$ cat config.mk
export PLATFORM = ihp-sg13g2
export DESIGN_NAME = pc_sequencer
export DESIGN_NICKNAME = d
export VERILOG_FILES = /design/src/rtl/pc_sequencer.sv
export SDC_FILE = /design/constraint.sdc
export NUM_CORES = 1
export LEC_CHECK = 0
export BUFFER_PORTS_ARGS = -buffer_cell sg13g2_buf_2
export CAP_MARGIN = 15
export CORE_AREA = 20 20 252 140
export DETAILED_ROUTE_END_ITERATION = 6
export DIE_AREA = 0 0 272 160
export GPL_TIMING_DRIVEN = 0
export PLACE_DENSITY_LB_ADDON = 0.15
export SLEW_MARGIN = 20
export SYNTH_ARGS = -nofsm -noshare
export SYNTH_HDL_FRONTEND = slang
export SYNTH_SLANG_ARGS = --single-unit
$ cat constraint.sdc
create_clock -name clk -period 2.9 [get_ports clk]
set_input_delay 0.435 -clock clk [delete_from_list [all_inputs] [get_ports clk]]
set_output_delay 0.435 -clock clk [all_outputs]
set_load 0.02 [all_outputs]
$ cat src/rtl/pc_sequencer.sv
// Fetch PC sequencer: sequential fetch, decode-stage redirects (branch/jump/register),
// stall-deferred redirects via a pending target, and a fault vector for misaligned register targets.
module pc_sequencer #(
  parameter logic [31:0] RESET_PC = 32'h0000_3000,
  parameter logic [31:0] FAULT_PC = 32'h0000_4180
) (
  input  logic        clk,
  input  logic        reset_n,
  input  logic        stall,
  input  logic        redir_valid,
  output logic        redir_ready,
  input  logic [1:0]  redir_kind,
  input  logic        redir_taken,
  input  logic [31:0] redir_instr,
  input  logic [31:0] redir_pc,
  input  logic [31:0] redir_reg,
  output logic [31:0] pc,
  output logic [31:0] pc_plus4,
  output logic        fault
);

  typedef enum logic [1:0] {
    RUN   = 2'd0,
    PEND  = 2'd1,
    FLUSH = 2'd2
  } state_e;

  state_e      state_q, state_d;
  logic [31:0] pc_q, pc_d;
  logic [31:0] pend_q, pend_d;
  logic        fault_q, fault_d;

  logic        accept_s;
  logic        effective_s;
  logic        misalign_s;
  logic [31:0] target_s;
  logic [31:0] br_target_s;
  logic [31:0] jmp_target_s;
  logic        unused_instr_hi_s;

  assign unused_instr_hi_s = ^redir_instr[31:26];

  // Redirect decode: candidate target and whether the accepted redirect changes the PC
  always_comb begin
    br_target_s  = redir_pc + 32'd4 + {{14{redir_instr[15]}}, redir_instr[15:0], 2'b00};
    jmp_target_s = {redir_pc[31:28], redir_instr[25:0], 2'b00};
    accept_s     = redir_valid && (state_q == RUN);
    effective_s  = 1'b0;
    target_s     = br_target_s;
    case (redir_kind)
      2'b00: begin
        effective_s = redir_taken;
        target_s    = br_target_s;
      end
      2'b01: begin
        effective_s = 1'b1;
        target_s    = jmp_target_s;
      end
      2'b10: begin
        effective_s = 1'b1;
        target_s    = redir_reg;
      end
      default: begin
        effective_s = 1'b0;
        target_s    = br_target_s;
      end
    endcase
    misalign_s = accept_s && (redir_kind == 2'b10) && (redir_reg[1:0] != 2'b00);
  end

  // Next-state and next-PC selection
  always_comb begin
    state_d = state_q;
    pc_d    = pc_q;
    pend_d  = pend_q;
    fault_d = 1'b0;
    case (state_q)
      RUN: begin
        if (misalign_s) begin
          // Fault vector wins over a concurrent stall
          pc_d    = FAULT_PC;
          fault_d = 1'b1;
          state_d = FLUSH;
        end else if (accept_s && effective_s) begin
          if (stall) begin
            pend_d  = target_s;
            state_d = PEND;
          end else begin
            pc_d = target_s;
          end
        end else if (!stall) begin
          pc_d = pc_q + 32'd4;
        end else begin
          pc_d = pc_q;
        end
      end
      PEND: begin
        if (!stall) begin
          pc_d    = pend_q;
          state_d = RUN;
        end else begin
          pc_d = pc_q;
        end
      end
      FLUSH: begin
        state_d = RUN;
        if (!stall) begin
          pc_d = pc_q + 32'd4;
        end else begin
          pc_d = pc_q;
        end
      end
      default: begin
        state_d = RUN;
        pc_d    = pc_q;
      end
    endcase
  end

  // State, PC, pending target and fault registers
  always_ff @(posedge clk or negedge reset_n) begin
    if (!reset_n) begin
      state_q <= RUN;
      pc_q    <= RESET_PC;
      pend_q  <= 32'd0;
      fault_q <= 1'b0;
    end else begin
      state_q <= state_d;
      pc_q    <= pc_d;
      pend_q  <= pend_d;
      fault_q <= fault_d;
    end
  end

  assign pc          = pc_q;
  assign pc_plus4    = pc_q + 32'd4;
  assign fault       = fault_q;
  assign redir_ready = (state_q == RUN);

endmodule

== Yosys cells after proc, flatten, opt, wreduce, memory -nomap -nowiden ==
Index checks and enable logic that the tools add are counted.

* Logic and storage cells: 43
* Register bits: 67
* Output and inout bits: 66

* Reductions and logical operators: 12
* Bitwise operators: 1
* Muxes and demuxes: 15
* Add/sub/neg operators: 3
* Eq/ne operators: 8

{| class="wikitable"
|+ Operators with widths
! cell !! count
|-
| two-way mux 32 bit || 5
|-
| case mux 32 bit (3 select lines) || 1
|-
| adder 32 x 3 -> 32 bit, second input constant || 2
|-
| case mux 32 bit (2 select lines) || 1
|-
| adder 32 bit || 1
|-
| two-way mux 2 bit || 4
|-
| AND reduction 3 bit || 2
|-
| == test 2 x 1 -> 1 bit, second input constant || 2
|-
| == test 2 bit, second input constant || 2
|-
| logical AND 1 bit || 4
|-
| zero test 2 bit || 2
|-
| inequality test 4 bit, second input constant || 1
|-
| case mux 2 bit (2 select lines) || 1
|-
| AND reduction 4 bit || 1
|-
| inequality test 3 x 1 -> 1 bit, second input constant || 1
|-
| inequality test 3 x 2 -> 1 bit, second input constant || 1
|-
| nonzero test 3 bit || 1
|-
| two-way mux 1 bit || 2
|-
| inequality test 2 bit, second input constant || 1
|-
| case mux 1 bit (2 select lines) || 1
|-
| nonzero test 2 bit || 1
|-
| OR reduction 2 bit || 1
|-
| inverter 1 bit || 1
|}

== Logic depth before layout (Yosys ltp) ==
Gate-level depths: netlist (run 1).

* Depth after elaboration: 7
* Gate-level depth with buffers: 16

== Worst setup path before layout (run 1) ==
Ideal clock, no wire load.

* Kind: input-to-reg
* From: input redir_pc[7]
* To: register pc_q[28] (netlist: pc[28])
* Library setup time: 117 ps
* Cell stages on the path: 14
* Arrival: 2098 ps
* Setup slack: 685 ps
* Path buffers: 3
* Data required time: 2783 ps
* Cell sequence: buf_8 > and2_2 > nor4_1 > nand4_1 > nor4_1 > a221oi_1 > buf_4 > o21ai_1 > buf_8 > nand3_1 > o21ai_1 > mux2_1 > nor3_1 > a21o_1

* Cells in the longest elaborated chain, start to end: 7

{| class="wikitable"
|+ Ends and longest elaborated chain
! what !! line !! RTL
|-
| start, declared || 15 || <nowiki>input logic [31:0] redir_pc,</nowiki>
|-
| adder 32 x 3 -> 32 bit || 45 || <nowiki>br_target_s = redir_pc + 32'd4 + {{14{redir_instr[15]}}, redir_instr[15:0], 2'b00};</nowiki>
|-
| adder 32 bit || 45 ||
|-
| case mux 32 bit (2 select lines) || 50 || <nowiki>case (redir_kind)</nowiki>
|-
| two-way mux 32 bit || 85 || <nowiki>if (stall) begin</nowiki>
|-
| two-way mux 32 bit || 84 || <nowiki>end else if (accept_s && effective_s) begin</nowiki>
|-
| two-way mux 32 bit || 79 || <nowiki>if (misalign_s) begin</nowiki>
|-
| case mux 32 bit (3 select lines) || 77 || <nowiki>case (state_q)</nowiki>
|-
| end signal, assigned || 129 || <nowiki>pc_q <= pc_d;</nowiki>
|-
| end, declared || 29 || <nowiki>logic [31:0] pc_q, pc_d;</nowiki>
|}

Every way passes these cells. The select of a mux whose other input is x is not followed.
A chain may end at the register's enable or synchronous reset.

== Worst setup path after layout (run 1) ==
* From: input redir_kind[1]
* To: register pc_q[27] (netlist: pc[27])

* Cells in the longest elaborated chain, start to end: 7
* Elaborated cells on any way between the ends: 15

{| class="wikitable"
|+ Ends and longest elaborated chain
! what !! line !! RTL
|-
| start, declared || 12 || <nowiki>input logic [1:0] redir_kind,</nowiki>
|-
| == test 2 bit or == test 2 x 1 -> 1 bit (tied branches) || 50, 68 ||
|-
| OR reduction 2 bit (no line) || n/a ||
|-
| case mux 1 bit (2 select lines) || 50 ||
|-
| logical AND 1 bit || 84 ||
|-
| two-way mux 32 bit || 84 ||
|-
| two-way mux 32 bit || 79 ||
|-
| case mux 32 bit (3 select lines) || 77 ||
|}

Parallel ways exist; a longest one is shown, timed or not. The select of a mux whose other input is x is not followed.

==> results of run 1 <==
flip-flops by register name (all words and copies together) (netlist names):
| signal | flops |
|---|---|
| fault | 1 |
| pc | 32 |
| pend_q | 32 |
| state_q | 2 |
logic make-up after synthesis:
kind of cell	count (synthesis)
and+or+nand+nor	368
muxes	29
DFF	67
AOI/OAI and AO/OA	231
buffers and inverters	131
xor gates and xnor gates	90
per-layer routing:
layer,vias to the layer above,track usage (%)
Metal1,3666,-
Metal2,3368,22.1
Metal3,178,21.8
Metal4,6,0.0198
Metal5,-,0.183
cell usage after synthesis:
library cell	n	area [µm²]
buf_8	18	425
inv_1	40	218
or3_1	3	38.1
xnor2_1	66	958
a21oi_2	1	14.5
nor2_2	4	43.5
nand3_1	23	209
a21o_1	9	114
nand2b_1	17	154
or4_1	5	72.6
mux2_2	2	39.9
nand4_1	13	142
a221oi_1	36	523
and4_1	2	29.0
nor4_2	2	43.5
and3_1	6	76.2
nand2_1	78	566
mux2_1	27	490
and4_2	1	16.3
nor2_1	98	711
and2_2	1	10.9
nor2b_1	9	81.6
xor2_1	24	348
dfrbpq_1	67	3280
buf_4	10	145
or2_2	1	10.9
nand2b_2	1	14.5
and2_1	34	308
buf_2	16	145
nand3b_1	4	50.8
a21oi_1	47	426
nand2_2	2	21.8
o21ai_1	95	862
nor4_1	13	142
or2_1	18	163
a22oi_1	43	466
buf_1	47	341
nor3_1	33	299
worst paths after layout:
path,end,slack (ns),cells past startpoint
hold / removal,pend_q[9],0.28,2
min in group asynchronous,pend_q[22],0.47,2
hold reg to reg,pend_q[9],0.28,2
setup / recovery,pc[27],0.08,17
max in group asynchronous,pc[11],1.73,5
setup reg to reg,pc[27],0.26,14
power breakdown:
part | internal (mW) | switching, mW
combinational | 0.639 | 0.902
clock | 0.830 | 0.365
sequential | 1.65 | 0.145
layout make-up:
class                      instances  area [µm²]  share of cell area [%]
buffer                            91        1060                    7.30
multi-input combinational        718        7460                    51.6
clock buffer                      25         764                    5.28
timing repair buffer             195        1670                    11.5
clock inverter                     3        16.3                   0.113
inverter                          40         218                    1.51
sequential                        67        3280                    22.7
repair_timing:
action / 4_1_cts / 5_1_grt
hold buffers: 0 / 0
resized for setup: 0 / 2
setup buffers: 0 / 2
endpoints found under the setup margin: 0 / 8
cell usage in the layout (no fill, tap or decap), types with 18 or more instances in the layout:
cell type  synthesis  layout
xor2_1            24      24
nor3_1            33      33
buf_8             18      35
nor2_1            98      97
xnor2_1           66      66
nand2_1           78      77
o21ai_1           95      95
mux2_1            27      27
and2_1            34      34
a21oi_1           47      47
dfrbpq_1          67      67
a22oi_1           43      43
nand3_1           23      23
buf_2             16     154
a221oi_1          36      36
or2_1             18      18
buf_1             47     104
inv_1             40      43
worst max-delay path: stages:
cell and delay [ns]:
buf_2 0.06, buf_1 0.09, buf_1 0.19, nor3_1 0.09, a21oi_1 0.12, nor2b_1 0.29, and2_1 0.17, buf_8 0.08
buf_1 0.24, nand2_1 0.19, and2_1 0.11, buf_1 0.20, buf_2 0.19, buf_1 0.24, o21ai_1 0.09, a21oi_1 0.09
o21ai_1 0.06
==> qor.yml, run 1 <==
status: "completed"
grtUsageTotal_pct: 11.1
synth_cell_types: 38
io_pins: 169
clock_sinks: 67
power_density_nw_per_um2: 313
insertion_delay_ns: 0.29
maxCapViolCount: 0
max-slew-margin-rel_pct: 86.3
drtIter0Drc: 456
synth_compound_area_share_pct: 20.0
drtPass1Iterations: 4
port_buffers: 138
timing.final.setup_violations: 0
postRouteAntennaNets: 0
start_util_pct: 44.2
drcViolationCount: 0
dpl_cell_area_um2: 13700
cts_made_buffers: 25
timing.rr.start: "state_q[1]"
wl_metal2_um: 16200
fin_crit_sh_pct: 97.1
end_kind: "flop"
grt_max_degree: 9
gr-total-overflow: 0
layout-drive-gt1-share_pct: 19.7
grt_first_pass_wirelength_um: 54400
post-place-cells: 1109
vdd_drop_max_v: 0.00895
yosysWarnings: 1
stdcell_count: 1139
synth-simple-area-share_pct: 26.7
p_total_mw: 4.53
routabilityCongestion: 0.538
fill_cells: 1620
grt_pass1_vias: 7500
layout_setup_ws_ns: 0.0829
max_freq_mhz: 355
nWellTaps: 0
antenna_found_initial: 0
syn_nets: 1019
finish.utilization_pct: 53.2
top_layer: "Metal5"
syn_inst: 916
dieArea_um2: 43500
wl_metal3_um: 19800
cts_tree: "built"
slew_violations: 0
crit_type: "input port to flop"
hold_class: "flop to flop"
hpwl_um: 31400
yosysSeqAreaShare_pct: 27.3
antenna_cells: 0
required_ns: 3.04
crit_path_max_fanout: 8
wl_per_cell_um: 32.6
rows: 31
mappedNetlistArea_um2: 12000
leakagePower_nw: 880
crit_start: "redir_kind[1]"
fin_crit_ns: 2.82
fin_worst_skew_ns: 0.00681
grt_setup_unrepaired: "no"
hp-start: "pend_q[9]"
synth_xor_area_share_pct: 10.9
arrival_ns: 2.96
ys_ff_latch: 67
root_buffer: "buf_8"
critPathLaunchType: "input port"
worst_slew_pin_slew_ns: 0.344
hold_viol: 0
clockBufferDepth: 3
hold_ws_ns: 0.283
htreeDepth: 4
synth_comb_area_leader: "simple AND/OR/NAND/NOR gates"
vias: 7218
wl_um: 37200
die_x_um: 272
syn_area_per_cell_um2: 13.1
metal4WireLength_um: 945
fin_area_um2: 14500
clkTransAtPathRegs_ns: 0.03
fin_tns_setup_ns: 0
die_h_um: 160
dp_slack_ns: -0.239
fanout_violations: 0
viasPerCell: 6.34
core_area_um2: 27200
synthMuxAreaShare_pct: 4.41
nets: 1241
area_growth_pct: 20.4
(Power assumes the default switching activity.)
==> run 2: changes to the inputs <==
BUFFER_PORTS_ARGS = default   (was -buffer_cell sg13g2_buf_2)
DONT_BUFFER_PORTS = 1   (was default)
==> qor.yml, run 2 (synthesis gave the netlist of run 1 again) <==
max_freq_mhz: 366  # +3.1%
nets: 1092  # -12%
core_area_um2: 27200  # unchanged
vdd_drop_max_v: 0.00644  # -28%
port_buffers: 0  # -100%
leakagePower_nw: 943  # +7.1%
p_comb_share_pct: 27.4  # -6.6 points
insertion_delay_ns: 0.29  # about the same
gr-total-overflow: 0  # unchanged
cts_made_buffers: 25  # unchanged
power_density_nw_per_um2: 325  # +3.8%
drtPass1Iterations: 5  # +1
ctsHoldBuffers: 0  # unchanged
fin_tns_setup_ns: 0  # unchanged
hold_class: "input port to asynchronous set/reset pin"
grt_setup_unrepaired: "no"
swShare_pct: 31.3  # +0.14 points
p_clk_share_pct: 28.0  # +1.6 points
antenna_cells: 0  # unchanged
cp_common_cell: "buf_2"
power_frac_seq_pct: 44.6  # +5.0 points
slew_violations: 0  # unchanged
area_growth_pct: 9.34
hpwl_um: 30800  # -1.9%
root_buffer: "buf_8"
stdcell_count: 990  # -13%
maxCapViolCount: 0  # unchanged
layout-drive-gt1-share_pct: 8.69  # -11 points
nWellTaps: 0  # unchanged
hold_ws_ns: 0.253  # -0.0309 ns
wl_metal2_um: 16200  # unchanged
p_sw_mw: 1.34  # -5.4%
hold_viol: 0  # unchanged
max-slew-margin-rel_pct: 86.3  # about the same
required_ns: 2.47  # -0.57 ns
fin_worst_skew_ns: 0.00469  # -0.00211 ns
crit_type: "flop to output port"
die_x_um: 272  # unchanged
fin_crit_sh_pct: 94.2  # -3.0 points
grt_first_pass_wirelength_um: 53100  # -2.2%
clockBufferDepth: 3  # unchanged
arrival_ns: 2.30  # -0.66 ns
grt_pass1_vias: 6915  # -7.8%
cts_tree: "built"
rows: 31  # unchanged
clock_sinks: 67  # unchanged
dieArea_um2: 43500  # unchanged
die_h_um: 160  # unchanged
crit_path_max_fanout: 6  # -2
start_util_pct: 44.2  # unchanged
fin_crit_ns: 2.73  # -0.0860 ns
grt_max_degree: 68  # +59
wl_per_cell_um: 37.4  # +15%
wl_um: 37000  # -0.42%
mostFrequentLayoutCell: "nor2_1"
final_cell_mix: "nor2_1, o21ai_1, buf_1, nand2_1, dfrbpq_1"
status: "completed"
post-place-cells: 960  # -13%
timing.final.setup_violations: 0  # unchanged
drtIter0Drc: 433  # -5.0%
worst_slew_pin_slew_ns: 0.343  # -0.00124 ns
max_stage_delay_ns: 0.25  # -0.04 ns
viasPerCell: 6.81  # +7.5%
io_pins: 169  # unchanged
drcViolationCount: 0  # unchanged
clkTransAtPathRegs_ns: 0.03  # about the same
vias: 6743  # -6.6%
critPathLaunchType: "flop"
routabilityCongestion: 0.544  # +1.2%
metal4WireLength_um: 717  # -24%
wl_metal3_um: 19600  # -0.92%
fanout_violations: 0  # unchanged
end_kind: "output port"
grtUsageTotal_pct: 11.0  # -0.062 points
slowest_stage: "dfrbpq_1"
antenna_found_initial: 0  # unchanged
postRouteAntennaNets: 0  # unchanged
htreeDepth: 4  # unchanged
p_int_mw: 2.93  # -6.0%
cp_cell_sequence: "buf_2, nand2_2, or4_1, buf_4, or3_1, nor4_2, and2_1, buf_2, and4_2, nand2_1, xnor2_1"
run 2: critical path: cells and delay by family (launching register included):
kind                   cells  cell delay [ns]
XOR/XNOR                   1             0.22
flip-flops                 1             0.25
AND/OR/NAND/NOR            7             1.16
buffers and inverters      3             0.38
run 2: per-stage QoR:
stage               power (mW)  setup slack, ns  util (%)  instance area, µm²
floorplan                 2.73            0.685         -               12000
global route              4.44          0.00461      48.3               13100
CTS                       4.26            0.126      48.2               13100
detailed placement        3.07           -0.161      45.4               12300
global placement          3.03            0.186      44.2               12000
finish                    4.27            0.169      48.3               13100
run 2: power groups by stage:
stage / combinational (mW) / sequential, mW / clock [mW]
after floorplan: 0.888 / 1.84 / 0
after global placement: 1.11 / 1.92 / 0
after detailed placement: 1.15 / 1.91 / 0
after CTS: 1.16 / 1.91 / 1.19
after global routing: 1.28 / 1.93 / 1.23
final: 1.17 / 1.91 / 1.19
run 2: worst paths after layout:
path,startpoint,end,slack (ns),depth (start not counted)
worst max-delay path,pc[2],pc_plus4[31],0.17,11
worst min-delay path,reset_n,pc[28],0.25,0
worst max register to register,state_q[1],pc[23],0.20,13
worst min register to register,pend_q[0],pend_q[0],0.29,2
max in group asynchronous,reset_n,pend_q[5],2.57,0
min in group clk,pend_q[0],pend_q[0],0.29,2
run 2: metal layers:
layer   track usage [%]  part of all wire, %
Metal5            0.470                  1.3
Metal4           0.0792                  1.9
Metal3             21.5                   53
Metal2             21.7                   44
run 2: layout make-up:
type	count	area [µm²]
fillers	1667	14000
multi-input cells	718	7460
flip-flops and latches	67	3280
plain buffers	91	1060
clock buffers	25	764
repair buffers	46	334
inverters	40	218
clock inverters	3	16.3
run 2: repair_timing:
| action | CTS | global route |
|---|---|---|
| resized for setup | 0 | 2 |
| setup buffers | 0 | 2 |
| setup endpoints to repair | 0 | 7 |
==> run 3: changes to the inputs <==
GPL_TIMING_DRIVEN = default   (was 0)
SKIP_LAST_GASP = 1   (was default)
==> qor.yml, run 3 (synthesis gave the netlist of run 1 again) <==
status: "finished, violations left"
violations: "max-fanout violations"
vdd_drop_max_v: 0.00907  # +41%
io_pins: 169  # unchanged
fin_worst_skew_ns: 0.00476  # +0.0000681 ns
maxCapViolCount: 0  # unchanged
critPathLaunchType: "flop"
core_area_um2: 27200  # unchanged
swShare_pct: 30.5  # -0.87 points
crit_type: "flop to output port"
fin_crit_sh_pct: 94.1  # -0.12 points
clockBufferDepth: 2  # -1
arrival_ns: 2.29  # about the same
port_buffers: 0  # unchanged
htreeDepth: 4  # unchanged
post-place-cells: 879  # -8.4%
final_cell_mix: "nor2_1, o21ai_1, nand2_1, dfrbpq_1, xnor2_1"
finish.utilization_pct: 44.8  # -3.5 points
cts_made_buffers: 17  # -32%
grtUsageTotal_pct: 9.75  # -1.2 points
fin_crit_ns: 2.73  # -0.00343 ns
drtPass1Iterations: 5  # unchanged
gr-total-overflow: 0  # unchanged
p_comb_share_pct: 23.9  # -3.5 points
layout_setup_ws_ns: 0.172  # +0.00343 ns
slew_violations: 0  # unchanged
antenna_cells: 0  # unchanged
worst_slew_pin_slew_ns: 0.429  # +0.0855 ns
r2r_cells: 12  # -1
drcViolationCount: 0  # unchanged
stdcell_count: 910  # -8.1%
wl_per_cell_um: 35.9  # -3.8%
fin_area_um2: 12200  # -7.3%
rrSetupSlack_ns: 0.58  # +0.38 ns
fill_cells: 1692  # +1.5%
timing.final.setup_violations: 0  # unchanged
power_frac_seq_pct: 46.9  # +2.3 points
vias: 6403  # -5.0%
dp_slack_ns: 0.300  # +0.461 ns
drtIter0Drc: 394  # -9.0%
start_util_pct: 44.2  # unchanged
required_ns: 2.47  # about the same
dieArea_um2: 43500  # unchanged
fin_tns_setup_ns: 0  # unchanged
antenna_found_initial: 0  # unchanged
rows: 31  # unchanged
hpwl_um: 26700  # -13%
p_sw_mw: 1.25  # -6.4%
grt_first_pass_wirelength_um: 48400  # -9.0%
leakagePower_nw: 990  # +5.0%
p_clk_share_pct: 29.2  # +1.2 points
hold_class: "input port to asynchronous set/reset pin"
die_h_um: 160  # unchanged
r2r-end: "pc[24]"
p_total_mw: 4.11  # -3.7%
hold_ws_ns: 0.242  # -0.0110 ns
ctsHoldBuffers: 0  # unchanged
grt_max_degree: 68  # unchanged
wl_um: 32700  # -12%
power_density_nw_per_um2: 338  # +3.8%
clkTransAtPathRegs_ns: 0.03  # about the same
clock_sinks: 67  # unchanged
area_growth_pct: 1.41
max-slew-margin-rel_pct: 82.9  # -3.4 points
routabilityCongestion: 0.543  # -0.20%
root_buffer: "buf_8"
hold_viol: 0  # unchanged
timing.rr.start: "state_q[1]"
max_freq_mhz: 367  # +0.13%
p_int_mw: 2.86  # -2.5%
viasPerCell: 7.04  # +3.3%
crit_path_max_fanout: 5  # -1
nets: 1002  # -8.2%
mostFrequentLayoutCell: "nor2_1"
nWellTaps: 0  # unchanged
layout-drive-gt1-share_pct: 3.85  # -4.8 points
dpl_cell_area_um2: 11300  # -8.0%
grt_setup_unrepaired: "no"
fanout_violations: 1  # +1
die_x_um: 272  # unchanged
cts_tree: "built"
postRouteAntennaNets: 0  # unchanged
insertion_delay_ns: 0.30  # about the same
grt_pass1_vias: 6340  # -8.3%
end_kind: "output port"
[run 3: layer usage]
layer | global-route usage, % | vias up | wire length (µm)
Metal5 | 0 | - | 2
Metal4 | 0.238 | 2 | 885
Metal3 | 16.7 | 171 | 15400
Metal2 | 22.7 | 3036 | 16400
Metal1 | - | 3194 | -
[run 3: power groups by stage]
stage	Sequential [mW]	Combinational (mW)	Clock (mW)
4_1_cts	1.93	0.988	1.21
3_5_place_dp	1.94	0.985	0
5_1_grt	1.96	1.08	1.25
2_1_floorplan	1.84	0.888	0
3_3_place_gp	1.93	0.967	0
6_report	1.93	0.983	1.20
[run 3: layout make-up]
type	count	area, µm²	share of cell area, %
Clock inverter	13	70.8	0.581
Clock buffer	17	749	6.16
Sequential cell	67	3280	27.0
Timing Repair Buffer	55	403	3.31
Multi-Input combinational cell	718	7450	61.2
Inverter	40	218	1.79
[run 3: worst max path at each step]
stage / startpoint / end / slack [ns]
finish: pc[6] / pc_plus4[31] / 0.17
global route: pc[7] / pc_plus4[31] / 0.008
CTS: pc[7] / pc_plus4[31] / 0.08
detailed placement: redir_pc[7] / pc[28] / 0.30
global placement: redir_pc[2] / pc[28] / 0.32
floorplan: redir_pc[7] / pc[28] / 0.68
[run 3: repair_timing]
item | 4_1_cts | 5_1_grt
endpoints found under the setup margin | 0 | 3
hold endpoints to repair | 0 | 0
gates resized for setup | 0 | 1
setup buffers | 0 | 1
[run 3: critical path, stage by stage (launching register included)]
cell      delay (ns)
dfrbpq_1        0.28
nand4_1         0.15
buf_2           0.11
or4_1           0.28
or3_1           0.23
nor4_2          0.21
and2_2          0.22
and4_2          0.23
nand2_1         0.08
xnor2_1         0.21
